### src/rtl/text_cmd_engine.sv
// rtl/text_cmd_engine.sv - command sequencer for character buffer port A
// Runs put/newline/clear/cursor/read commands and keeps the cursor and the ring top line.
module text_cmd_engine #(
  parameter int          COLS         = 80,
  parameter int          ROWS         = 30,
  parameter int          BUF_ROWS     = 32,
  parameter logic [15:0] DEFAULT_FILL = 16'h0720
) (
  input  logic        clk,
  input  logic        reset_n,
  input  logic        cmd_valid,
  output logic        cmd_ready,
  input  logic [2:0]  cmd_op,
  input  logic [15:0] cmd_data,
  output logic [11:0] mem_addr,
  output logic [15:0] mem_din,
  output logic        mem_we,
  input  logic [15:0] mem_dout,
  output logic [15:0] rd_data,
  output logic        rd_valid,
  output logic [6:0]  cursor_col,
  output logic [4:0]  cursor_row,
  output logic [4:0]  top_line,
  output logic        busy
);

  typedef enum logic [2:0] {
    ST_IDLE,
    ST_WRITE,
    ST_FILL,
    ST_RD1,
    ST_RD2,
    ST_HOLD
  } state_t;

  localparam logic [2:0]  OP_PUT     = 3'd0;
  localparam logic [2:0]  OP_NEWLINE = 3'd1;
  localparam logic [2:0]  OP_CLEAR   = 3'd2;
  localparam logic [2:0]  OP_SETCUR  = 3'd3;
  localparam logic [2:0]  OP_READ    = 3'd4;
  localparam logic [6:0]  LAST_COL   = 7'(COLS - 1);
  localparam logic [4:0]  LAST_ROW   = 5'(ROWS - 1);
  localparam logic [4:0]  LAST_PHYS  = 5'(BUF_ROWS - 1);
  localparam logic [11:0] LAST_ADDR  = 12'(COLS * BUF_ROWS - 1);

  function automatic logic [11:0] f_addr(input logic [4:0] top, input logic [4:0] row,
                                         input logic [6:0] col);
    logic [5:0] sum;
    logic [4:0] phys;
    sum  = {1'b0, top} + {1'b0, row};
    phys = (sum >= 6'(BUF_ROWS)) ? 5'(sum - 6'(BUF_ROWS)) : sum[4:0];
    return 12'(phys) * 12'(COLS) + {5'b0, col};
  endfunction

  state_t      r_state, w_state_nxt;
  logic [11:0] r_mem_addr, w_mem_addr_nxt;
  logic [15:0] r_mem_din, w_mem_din_nxt;
  logic        r_mem_we, w_mem_we_nxt;
  logic [15:0] r_rd_data, w_rd_data_nxt;
  logic        r_rd_valid, w_rd_valid_nxt;
  logic [6:0]  r_col, w_col_nxt;
  logic [4:0]  r_row, w_row_nxt;
  logic [4:0]  r_top, w_top_nxt;
  logic [15:0] r_fill_word, w_fill_word_nxt;
  logic [11:0] r_fill_end, w_fill_end_nxt;
  logic        r_fill_clear, w_fill_clear_nxt;

  logic [11:0] w_cur_addr;
  logic [4:0]  w_top_inc;
  logic [11:0] w_scroll_start;
  logic [11:0] w_scroll_end;
  logic [6:0]  w_set_col;
  logic [4:0]  w_set_row;
  logic        w_unused_bits;

  // A scroll clears the line the cursor lands on once top_line has advanced.
  assign w_cur_addr     = f_addr(r_top, r_row, r_col);
  assign w_top_inc      = (r_top == LAST_PHYS) ? 5'd0 : r_top + 5'd1;
  assign w_scroll_start = f_addr(w_top_inc, r_row, 7'd0);
  assign w_scroll_end   = w_scroll_start + 12'(COLS - 1);
  assign w_set_col      = (cmd_data[6:0] > LAST_COL) ? LAST_COL : cmd_data[6:0];
  assign w_set_row      = (cmd_data[12:8] > LAST_ROW) ? LAST_ROW : cmd_data[12:8];
  assign w_unused_bits  = ^{cmd_data[15:13], cmd_data[7]};

  always_comb begin
    w_state_nxt      = r_state;
    w_mem_addr_nxt   = r_mem_addr;
    w_mem_din_nxt    = r_mem_din;
    w_mem_we_nxt     = 1'b0;
    w_rd_data_nxt    = r_rd_data;
    w_rd_valid_nxt   = 1'b0;
    w_col_nxt        = r_col;
    w_row_nxt        = r_row;
    w_top_nxt        = r_top;
    w_fill_word_nxt  = r_fill_word;
    w_fill_end_nxt   = r_fill_end;
    w_fill_clear_nxt = r_fill_clear;

    case (r_state)
      ST_IDLE: begin
        if (cmd_valid) begin
          case (cmd_op)
            OP_PUT: begin
              w_mem_addr_nxt = w_cur_addr;
              w_mem_din_nxt  = cmd_data;
              w_mem_we_nxt   = 1'b1;
              w_state_nxt    = ST_WRITE;
            end
            OP_NEWLINE: begin
              w_col_nxt = 7'd0;
              if (r_row < LAST_ROW) begin
                w_row_nxt   = r_row + 5'd1;
                w_state_nxt = ST_HOLD;
              end else begin
                w_top_nxt        = w_top_inc;
                w_mem_addr_nxt   = w_scroll_start;
                w_mem_din_nxt    = r_fill_word;
                w_mem_we_nxt     = 1'b1;
                w_fill_end_nxt   = w_scroll_end;
                w_fill_clear_nxt = 1'b0;
                w_state_nxt      = ST_FILL;
              end
            end
            OP_CLEAR: begin
              w_fill_word_nxt  = cmd_data;
              w_mem_addr_nxt   = 12'd0;
              w_mem_din_nxt    = cmd_data;
              w_mem_we_nxt     = 1'b1;
              w_fill_end_nxt   = LAST_ADDR;
              w_fill_clear_nxt = 1'b1;
              w_state_nxt      = ST_FILL;
            end
            OP_SETCUR: begin
              w_col_nxt   = w_set_col;
              w_row_nxt   = w_set_row;
              w_state_nxt = ST_HOLD;
            end
            OP_READ: begin
              w_mem_addr_nxt = w_cur_addr;
              w_state_nxt    = ST_RD1;
            end
            default: w_state_nxt = ST_HOLD;
          endcase
        end
      end
      ST_WRITE: begin
        if (r_col < LAST_COL) begin
          w_col_nxt   = r_col + 7'd1;
          w_state_nxt = ST_IDLE;
        end else begin
          w_col_nxt = 7'd0;
          if (r_row < LAST_ROW) begin
            w_row_nxt   = r_row + 5'd1;
            w_state_nxt = ST_IDLE;
          end else begin
            w_top_nxt        = w_top_inc;
            w_mem_addr_nxt   = w_scroll_start;
            w_mem_din_nxt    = r_fill_word;
            w_mem_we_nxt     = 1'b1;
            w_fill_end_nxt   = w_scroll_end;
            w_fill_clear_nxt = 1'b0;
            w_state_nxt      = ST_FILL;
          end
        end
      end
      ST_FILL: begin
        if (r_mem_addr == r_fill_end) begin
          w_state_nxt = ST_IDLE;
          if (r_fill_clear) begin
            w_col_nxt        = 7'd0;
            w_row_nxt        = 5'd0;
            w_top_nxt        = 5'd0;
            w_fill_clear_nxt = 1'b0;
          end
        end else begin
          w_mem_addr_nxt = r_mem_addr + 12'd1;
          w_mem_we_nxt   = 1'b1;
        end
      end
      ST_RD1: w_state_nxt = ST_RD2;
      ST_RD2: begin
        // mem_dout now reflects the address presented during RD1.
        w_rd_data_nxt  = mem_dout;
        w_rd_valid_nxt = 1'b1;
        w_state_nxt    = ST_IDLE;
      end
      default: w_state_nxt = ST_IDLE;
    endcase
  end

  always_ff @(posedge clk or negedge reset_n) begin
    if (!reset_n) begin
      r_state      <= ST_IDLE;
      r_mem_addr   <= 12'd0;
      r_mem_din    <= 16'd0;
      r_mem_we     <= 1'b0;
      r_rd_data    <= 16'd0;
      r_rd_valid   <= 1'b0;
      r_col        <= 7'd0;
      r_row        <= 5'd0;
      r_top        <= 5'd0;
      r_fill_word  <= DEFAULT_FILL;
      r_fill_end   <= 12'd0;
      r_fill_clear <= 1'b0;
    end else begin
      r_state      <= w_state_nxt;
      r_mem_addr   <= w_mem_addr_nxt;
      r_mem_din    <= w_mem_din_nxt;
      r_mem_we     <= w_mem_we_nxt;
      r_rd_data    <= w_rd_data_nxt;
      r_rd_valid   <= w_rd_valid_nxt;
      r_col        <= w_col_nxt;
      r_row        <= w_row_nxt;
      r_top        <= w_top_nxt;
      r_fill_word  <= w_fill_word_nxt;
      r_fill_end   <= w_fill_end_nxt;
      r_fill_clear <= w_fill_clear_nxt;
    end
  end

  assign cmd_ready  = (r_state == ST_IDLE);
  assign busy       = ~cmd_ready;
  assign mem_addr   = r_mem_addr;
  assign mem_din    = r_mem_din;
  assign mem_we     = r_mem_we;
  assign rd_data    = r_rd_data;
  assign rd_valid   = r_rd_valid;
  assign cursor_col = r_col;
  assign cursor_row = r_row;
  assign top_line   = r_top;

endmodule

### config.mk
export PLATFORM = asap7
export DESIGN_NAME = text_cmd_engine
export DESIGN_NICKNAME = d
export VERILOG_FILES = /design/src/rtl/text_cmd_engine.sv
export SDC_FILE = /design/constraint.sdc
export NUM_CORES = 1
export LEC_CHECK = 0
export BUFFER_PORTS_ARGS = -buffer_cell BUFx3_ASAP7_75t_R
export CAP_MARGIN = 10
export CORE_MARGIN = 1
export CORE_UTILIZATION = 59
export CORNER = BC
export CTS_CLUSTER_SIZE = 16
export DETAILED_ROUTE_END_ITERATION = 12
export PLACE_DENSITY = 0.83
export RECOVER_POWER = 25
export SLEW_MARGIN = 20
export SYNTH_ARGS = -nofsm -noshare
export SYNTH_HDL_FRONTEND = slang
export SYNTH_SLANG_ARGS = --single-unit
### constraint.sdc
# times in ps, capacitances in fF
create_clock -name clk -period 540 [get_ports clk]
set_input_delay 27 -clock clk [delete_from_list [all_inputs] [get_ports clk]]
set_output_delay 27 -clock clk [all_outputs]
set_load 3 [all_outputs]
==> results of run 1 <==
cell usage after synthesis, types with 5 or more instances:
cell           n  area, um^2
INVx1        123        5.38
DFFASRHQNx1   95        36.0
AO21x1        66        5.77
AND2x2        39        3.41
NOR2x1        38        3.32
XNOR2x2       38        6.09
AO221x1       25        3.65
OR3x1         23        2.01
BUFx2         22        1.60
NAND2x1       21        1.84
AOI21x1       19        2.22
OA21x2        19        1.94
AND3x1        15        1.31
AO22x1        13        1.71
AO32x1        13        1.52
OR2x2         13        1.14
OAI21x1       12        1.40
AND4x1         8       0.816
AOI22x1        8        1.17
BUFx3          7       0.612
FAx1           7        1.43
OA211x2        6       0.700
MAJx2          5       0.656
worst paths after layout:
kind	start	to	slack [ps]	cells after the start
max in group asynchronous	reset_n	r_fill_word[8]	368	2
min in group asynchronous	reset_n	mem_addr[2]	20	1
min	cmd_data[2]	r_fill_word[2]	2	3
max	top_line[0]	r_fill_end[10]	67	14
min reg2reg	r_fill_end[1]	r_fill_end[1]	39	1
max reg2reg	top_line[0]	r_fill_end[10]	67	14
where the power goes:
part	switching [mW]	internal (mW)
Sequential	0	0.158
Combinational	0.0207	0.0147
Clock	0.0882	0.0697
Total	0.109	0.242
sequential cells by signal (all words and copies together), names as in the netlist:
register      count
mem_addr         12
mem_din          16
r_state           3
cursor_row        5
r_fill_clear      1
r_fill_end       12
top_line          5
rd_valid          1
cursor_col        7
r_fill_word      16
rd_data          16
mem_we            1
logic make-up after synthesis:
family,share of synthesized area (%)
compound gates,24.8
simple gates,16.1
buf+inv,9.23
flops,39.4
xor+xnor,8.16
fa+ha+maj,2.28
other cells,0.0478
layer usage:
layer  routed length (um)  track usage (%)
M2                    626             25.4
M3                   1020             24.2
M4                    265             3.68
M5                     76             3.46
M6                      0                0
M7                      0                0
per-stage QoR:
| stage | area (um^2) | power (mW) | worst slack [ps] | util [%] | std cells |
|---|---|---|---|---|---|
| 2_1_floorplan | 95.6 | 0.174 | 102 | - | 769 |
| 3_3_place_gp | 105 | 0.191 | 83.2 | 69.3 | 931 |
| 5_1_grt | 109 | 0.362 | 51.0 | 72.5 | 988 |
| 6_report | 109 | 0.351 | 67.5 | 72.5 | 988 |
| 3_5_place_dp | 105 | 0.191 | 70.3 | 69.3 | 931 |
| 4_1_cts | 109 | 0.351 | 66.3 | 72.1 | 981 |
worst max-delay path, stage by stage (launching register included):
cell and delay, ps:
DFFASRHQNx1 71, NOR2x1 22, AO221x1 26, INVx1 10
FAx1 14, INVx1 13, FAx1 98, XOR2x1 37
AND3x1 26, FAx1 21, XNOR2x2 33, AND2x2 19
FAx1 34, NAND2x1 13, OA211x2 20
area by class of cell:
| type | count | area (um^2) | area share [%] |
|---|---|---|---|
| inverters | 126 | 5.64 | 5.16 |
| multi-input cells | 420 | 47.0 | 43.0 |
| tie cells | 95 | 4.16 | 3.80 |
| repair buffers | 147 | 12.2 | 11.2 |
| clock buffers | 13 | 1.52 | 1.39 |
| clock inverters | 2 | 0.175 | 0.160 |
| flip-flops and latches | 95 | 36.0 | 32.9 |
| well taps | 90 | 2.62 | 2.40 |
==> flow_summary.yaml, run 1 <==
outcome:
  status: "finished clean"
sta:
  timing.fmax_ghz: 2.12
  slew-limit-headroom_pct: 6.47
  timing.setup.tns_ps: 0
  slew_viol_final: 0
  final_hold_viol_count: 0
  fin_worst_hold_slack_ps: 2.48
  fin_crit_ps: 473
  rsz0062_at_grt: "no"
  fin_crit_sh_pct: 87.5
  finClkSkew_ps: 3.51
  worst_pin_slew_ps: 299
  setup_viol: 0
route:
  drtIter0Drc: 237
  drt-vias-per-instance: 7.21
  dr.pass1.iters: 4
  wl_per_cell_um: 2.02
  drc: 0
  vias: 7127
  wl_um: 1990
  final_antenna_net_count: 0
floorplan:
  core_area_um2: 151
  num_rows: 45
  die_area_um2: 209
  die_x_um: 14.5
  start_util_pct: 60.6
  ios: 103
  die_h_um: 14.5
final_layout:
  nNetsFinal: 939
  layout-drive-gt1-share_pct: 33.6
  mostFrequentLayoutCell: "INVx1"
  diodes: 0
  area_delta_synth_final_pct: 19.5
  final_cell_mix: "123 x INVx1, 104 x BUFx3, 95 x DFFASRHQNx1, 95 x TIEHIx1, 66 x AO21x1"
  fill_cells: 779
place:
  io_buffers: 102
  place.gp.congestion: 0.611
  dp_hpwl_um: 1460
grt:
  grt_use_total_pct: 11.6
  grt_pass1_wl_um: 3180
  grt_max_degree: 77
  grt_pass1_vias: 6516
  grt_overflow_total: 0
worst_setup_path:
  arrival_ps: 508
  startpoint_type: "flop"
  cp.required_ps: 576
  cp_max_fo: 11
  criticalPathCategory: "flop to flop"
  endpoint_kind: "flop"
clock_network:
  clk_path_buf_depth: 2
  cts_sinks: 95
  htree_levels: 3
  postCtsHoldBufs: 35
  numCtsBuffers: 9
  cts_root_buf: "BUFx4"
  cts_tree: "done"
  cts_setup_buffers: 0
  clkLatencyLatePin_ps: 49
  post_cts_resized: 0
  clk_pin_slew_ps: 21
logic_synthesis:
  synth_area_um2: 91.5
  synth_cell_type_count: 45
  ys_seq_area_share_pct: 39.4
  avgSynthCellArea_um2: 0.136
  yosysWarnings: 1
  async_flop_share_pct: 100
  ys.flop_type: "DFFASRHQNx1"
  netlist_instances: 675
  ys_ff_latch: 95
job:
  drv_cap: 0
pwr:
  p_leak_nw: 65.3
  ir_drop_v: 0.00141
  power.density_mw_per_mm2: 3210
worst_hold_path:
  holdCritPathClass: "input pin to flop"
Power figures use the tool's default switching activity.
==> run 2: changes to the inputs <==
- CORE_ASPECT_RATIO: not set -> 1.1
- CORE_MARGIN: 1 -> 1.2
==> flow_summary.yaml, run 2 (synthesis gave the netlist of run 1 again) <==
final_layout:
  mostFrequentLayoutCell: "INVx1"
  layout-drive-gt1-share_pct: 33.9
  final_cell_mix: "123 x INVx1, 103 x BUFx3, 95 x DFFASRHQNx1, 95 x TIEHIx1, 66 x AO21x1"
  nNetsFinal: 942
  area_delta_synth_final_pct: 19.8
  fill_cells: 778
  fin_area_um2: 110
  layout.cells.non_filler: 995
  diodes: 0
sta:
  timing.setup.tns_ps: 0
  finClkSkew_ps: 4.05
  timing.fmax_ghz: 2.10
  fin_crit_sh_pct: 88.3
  final_hold_viol_count: 0
  fin_crit_ps: 477
  fin_ws_ps: 63.4
  slew_viol_final: 0
  setup_viol: 0
  rsz0062_at_grt: "no"
  worst_pin_slew_ps: 216
  slew-limit-headroom_pct: 32.5
worst_setup_path:
  criticalPathCategory: "flop to flop"
  crit_family: "adder cells"
  endpoint: "r_fill_end[10]"
  arrival_ps: 514
  crit_path_cell_trace: "NOR2x1, AO221x1, INVx1, FAx1, INVx1, FAx1, XOR2x1, AND3x1, FAx1, XNOR2x2, AND2x2, FAx1, NAND2x1, OA211x2"
  cp_common_cell: "FAx1"
  cp_max_fo: 11
  slowest_stage: "FAx1"
  critical_path_depth: 14
  crit_start: "top_line[0]"
  endpoint_kind: "flop"
  crit_buf_inv: 2
  reg2reg_depth: 14
  reg2reg_slack_ps: 63
  timing.rr.end: "r_fill_end[10]"
  r2r_start: "top_line[0]"
  startpoint_type: "flop"
  cp.required_ps: 577
  cpPeakStageDelay_ps: 100
floorplan:
  ios: 103
  start_util_pct: 61.0
  die_x_um: 14.3
  die_h_um: 15.5
  core_area_um2: 150
  die_area_um2: 221
  num_rows: 47
grt:
  grt_max_degree: 43
  grt_use_total_pct: 11.3
  grt_pass1_vias: 6511
  grt_pass1_wl_um: 3310
  grt_overflow_total: 0
pwr:
  p_comb_share_pct: 10.2
  power.density_mw_per_mm2: 3210
  switching_share_pct: 32.4
  power.total_mw: 0.352
  seqPwrFrac_pct: 44.7
  p_leak_nw: 65.4
  ir_drop_v: 0.00152
  p_sw_mw: 0.114
  p_clk_share_pct: 45.1
  intPower_mw: 0.238
clock_network:
  cts_tree: "done"
  clk_pin_slew_ps: 23
  cts_root_buf: "BUFx4"
  numCtsBuffers: 9
  cts_setup_buffers: 0
  htree_levels: 3
  clkLatencyLatePin_ps: 50
  post_cts_resized: 0
  clk_path_buf_depth: 2
  postCtsHoldBufs: 38
  cts_sinks: 95
route:
  final_antenna_net_count: 0
  drt-vias-per-instance: 7.27
  dr.pass1.iters: 4
  drc: 0
  vias: 7236
  wl_um: 2050
  wl_per_cell_um: 2.06
  drtIter0Drc: 257
worst_hold_path:
  holdCritPathClass: "input pin to flop"
job:
  drv_cap: 0
place:
  post_dp_cell_area_um2: 105
  pre_cts_ws_ps: 70.3
  io_buffers: 102
  place.gp.congestion: 0.617
  dp_hpwl_um: 1540
  dpl.cell_count: 936
outcome:
  status: "finished clean"
run 2: cell count changes in the layout (fill, tap and decap cells not counted), sizes merged:
cell	delta
BUF	+1
INV	+2
run 2: power by group through the flow:
stage                     registers (mW)  clock network, mW  logic [mW]
after floorplan                    0.163                  0      0.0117
after global placement             0.163                  0      0.0275
after detailed placement           0.163                  0      0.0297
after CTS                          0.157              0.160      0.0360
after global routing               0.157              0.168      0.0376
final                              0.157              0.159      0.0358
run 2: how the worst min path moves through the flow:
stage	slack [ps]	start	to	cells past startpoint
3_5_place_dp	31	reset_n	rd_valid	1
6_report	0.8	cmd_data[10]	r_fill_word[10]	3
3_3_place_gp	39	r_fill_end[1]	r_fill_end[1]	1
5_1_grt	0.2	cmd_data[3]	r_fill_word[3]	3
2_1_floorplan	1	reset_n	r_fill_word[10]	0
4_1_cts	0.1	cmd_data[15]	r_fill_word[15]	3
run 2: worst register-to-register path: cells and delay by family, from the launching register on:
kind	cells	stage delay (ps)
AND/OR/NAND/NOR	4	81
AO/OA/AOI/OAI	2	46
buffers and inverters	2	23
adder cells (fa/ha/maj)	4	170
flip-flops	1	71
XOR/XNOR	2	72
run 2: metal layers:
| metal | wire (um) | vias to the layer above | GRT usage (%) |
|---|---|---|---|
| M1 | - | 2588 | - |
| M2 | 651 | 3947 | 25.1 |
| M3 | 1090 | 619 | 24.5 |
| M4 | 235 | 82 | 2.03 |
| M5 | 71 | 0 | 3.12 |
| M6 | 0 | 0 | 0 |
| M7 | 0 | - | 0 |
run 2: final cells by class:
cell class,instances,area [um^2],area share [%]
tap,94,2.74,2.50
timing repair buffer,150,12.4,11.3
multi-input combinational,420,47.0,42.9
tie,95,4.16,3.79
clock inverter,4,0.335,0.306
inverter,126,5.64,5.15
clock buffer,11,1.33,1.21
sequential,95,36.0,32.9
run 2: per-stage QoR:
step	utilization (%)	hold slack [ps]
after global routing	73.0	0.213
after floorplan	-	1.21
after global placement	69.7	38.6
final	73.0	0.798
after CTS	73.1	0.107
after detailed placement	70.1	30.7
==> run 3: changes to the inputs <==
- ABC_AREA: not set -> 1
- REMOVE_ABC_BUFFERS: not set -> 1
==> flow_summary.yaml, run 3 <==
final_layout:
  fill_cells: 830
  area_delta_synth_final_pct: 20.0
  layout-drive-gt1-share_pct: 30.1
  register_area_um2: 36.0
  nNetsFinal: 1059
  final_cell_mix: "122 x INVx1, 101 x AO21x1, 101 x BUFx3"
  diodes: 0
  multi_input_area_um2: 54.7
  mostFrequentLayoutCell: "INVx1"
place:
  place.gp.congestion: 0.578
  io_buffers: 102
  dp_hpwl_um: 1570
worst_setup_path:
  crit_path_cell_trace: "INVx1, NOR2x1, AO21x1, OA21x2, FAx1, INVx1, FAx1, INVx1, XOR2x2, NOR2x2, FAx1, XOR2x2, NOR2x1, FAx1, OR4x1, AOI21x1"
  cp_common_cell: "FAx1"
  cpPeakStageDelay_ps: 86
  arrival_ps: 547
  cp.required_ps: 575
  criticalPathCategory: "flop to flop"
  endpoint_kind: "flop"
  crit_buf_inv: 3
  crit_family: "adder cells"
  cp_max_fo: 7
  slowest_stage: "FAx1"
  startpoint_type: "flop"
route:
  dr.pass1.iters: 4
  final_antenna_net_count: 0
  vias: 7508
  drc: 0
  drtIter0Drc: 112
  drt-vias-per-instance: 6.72
  wl_um: 2120
  wl_per_cell_um: 1.90
  wl_m4_um: 244
  wl_m2_um: 728
  wl_m3_um: 1080
floorplan:
  core_area_um2: 163
  ios: 103
  die_area_um2: 237
  start_util_pct: 61.1
  die_h_um: 16.0
  num_rows: 49
  die_x_um: 14.8
logic_synthesis:
  avgSynthCellArea_um2: 0.129
  ys_seq_area_share_pct: 36.2
  synthTopCellsByCount: "122 x INVx1, 101 x AO21x1, 97 x NOR2x1, 95 x DFFASRHQNx1, 53 x NAND2x1"
  synth_most_common_cell: "INVx1"
  synth_area_um2: 99.5
  synth_cell_type_count: 41
  synth_area_leaders: "DFFASRHQNx1 36%, AO21x1 8.9%, NOR2x1 8.5%"
  yosysTopAreaCell: "DFFASRHQNx1"
  ys.flop_type: "DFFASRHQNx1"
  netlist_instances: 773
  yosysWarnings: 1
  async_flop_share_pct: 100
  synth_top_area_share_pct: 36.2
  ys_ff_latch: 95
clock_network:
  cts_setup_buffers: 0
  clk_path_buf_depth: 2
  htree_levels: 3
  cts_sinks: 95
  clk_pin_slew_ps: 23
  numCtsBuffers: 9
  post_cts_resized: 0
  cts_tree: "done"
  clkLatencyLatePin_ps: 51
  cts_root_buf: "BUFx4"
sta:
  rsz0062_at_grt: "no"
  fin_crit_ps: 512
  final_hold_viol_count: 0
  timing.fmax_ghz: 1.95
  worst_pin_slew_ps: 237
  setup_viol: 0
  slew-limit-headroom_pct: 26.0
  slew_viol_final: 0
  fin_crit_sh_pct: 94.8
  finClkSkew_ps: 4.62
  fin_worst_hold_slack_ps: 2.38
  timing.setup.tns_ps: 0
worst_hold_path:
  holdCritPathClass: "input pin to flop"
grt:
  grt_overflow_total: 0
  grt_use_total_pct: 11.0
  grt_max_degree: 50
  grt_pass1_vias: 6977
  grt_pass1_wl_um: 3400
job:
  drv_cap: 0
pwr:
  power.density_mw_per_mm2: 3300
  p_leak_nw: 77.9
  ir_drop_v: 0.00190
outcome:
  status: "finished clean"
==> run 3: cell types whose count changed after synthesis, moves of 24 or more <==
cell / change
NOR2x1: +59
AO21x1: +35
NAND2x1: +32
XNOR2x2: -25
XOR2x2: +25
AO221x1: -24
==> run 3: repair_timing <==
item	CTS	global route
endpoints found under the setup margin	0	0
hold endpoints to repair	70	3
hold buffers	59	3
==> run 3: layout make-up <==
| cell class | instances | share of cell area (%) |
|---|---|---|
| clock inverter | 6 | 0.696 |
| clock buffer | 10 | 0.831 |
| inverter | 135 | 5.20 |
| multi-input combinational | 512 | 45.9 |
| timing repair buffer | 166 | 11.4 |
| sequential | 95 | 30.2 |
| tap | 98 | 2.39 |
| tie | 95 | 3.48 |
==> run 3: worst min-delay path, delay by kind of cell <==
family / cells / cell delay (ps)
buffers and inverters: 2 / 24
AOI/OAI and AO/OA: 1 / 15
==> run 3: report_power, final <==
part | switching, mW | total, mW | internal, mW
Combinational | 0.0246 | 0.0440 | 0.0193
Sequential | 0 | 0.196 | 0.196
Clock | 0.101 | 0.153 | 0.0521
Total | 0.126 | 0.394 | 0.268
==> run 3: final timing paths <==
path                       slack [ps]              to  cells after the start           from
max                                28  r_fill_end[10]                     16    top_line[1]
min                                 2  r_fill_word[4]                      3    cmd_data[4]
max reg2reg                        28  r_fill_end[10]                     16    top_line[1]
min reg2reg                        41   r_fill_end[6]                      1  r_fill_end[6]
max in group asynchronous         440  r_fill_word[9]                      4        reset_n
min in group asynchronous           9     mem_din[15]                      4        reset_n
==> run 3: cells by family after synthesis <==
group                      count (synthesis)  synth area share (%)
and+or+nand+nor                          250                  24.7
buffers and inverters                    165                  8.71
other                                      1                0.0440
adders and majority gates                  8                  1.57
AOI/OAI and AO/OA                        211                  21.7
xor gates and xnor gates                  43                  6.98
DFF                                       95                  36.2
==> run 3: routing by layer <==
metal,part of all wire [%],up-vias,track usage [%]
M1,-,2859,-
M2,34,4076,25.1
M3,51,504,22.5
M4,12,69,2.73
M5,3.2,0,3.17
M6,0,0,0
M7,0,-,0
==> run 3: through the flow <==
stage               instances  cell area [um^2]  power, mW  util, %  setup WS (ps)
finish                   1117               119      0.394     73.3           28.1
global route             1117               119      0.404     73.3           10.7
CTS                      1114               120      0.395     73.5           29.2
detailed placement       1039               114      0.238     69.7           33.4
global placement         1037               113      0.236     69.3           40.4
floorplan                 837               101      0.219        -           50.7
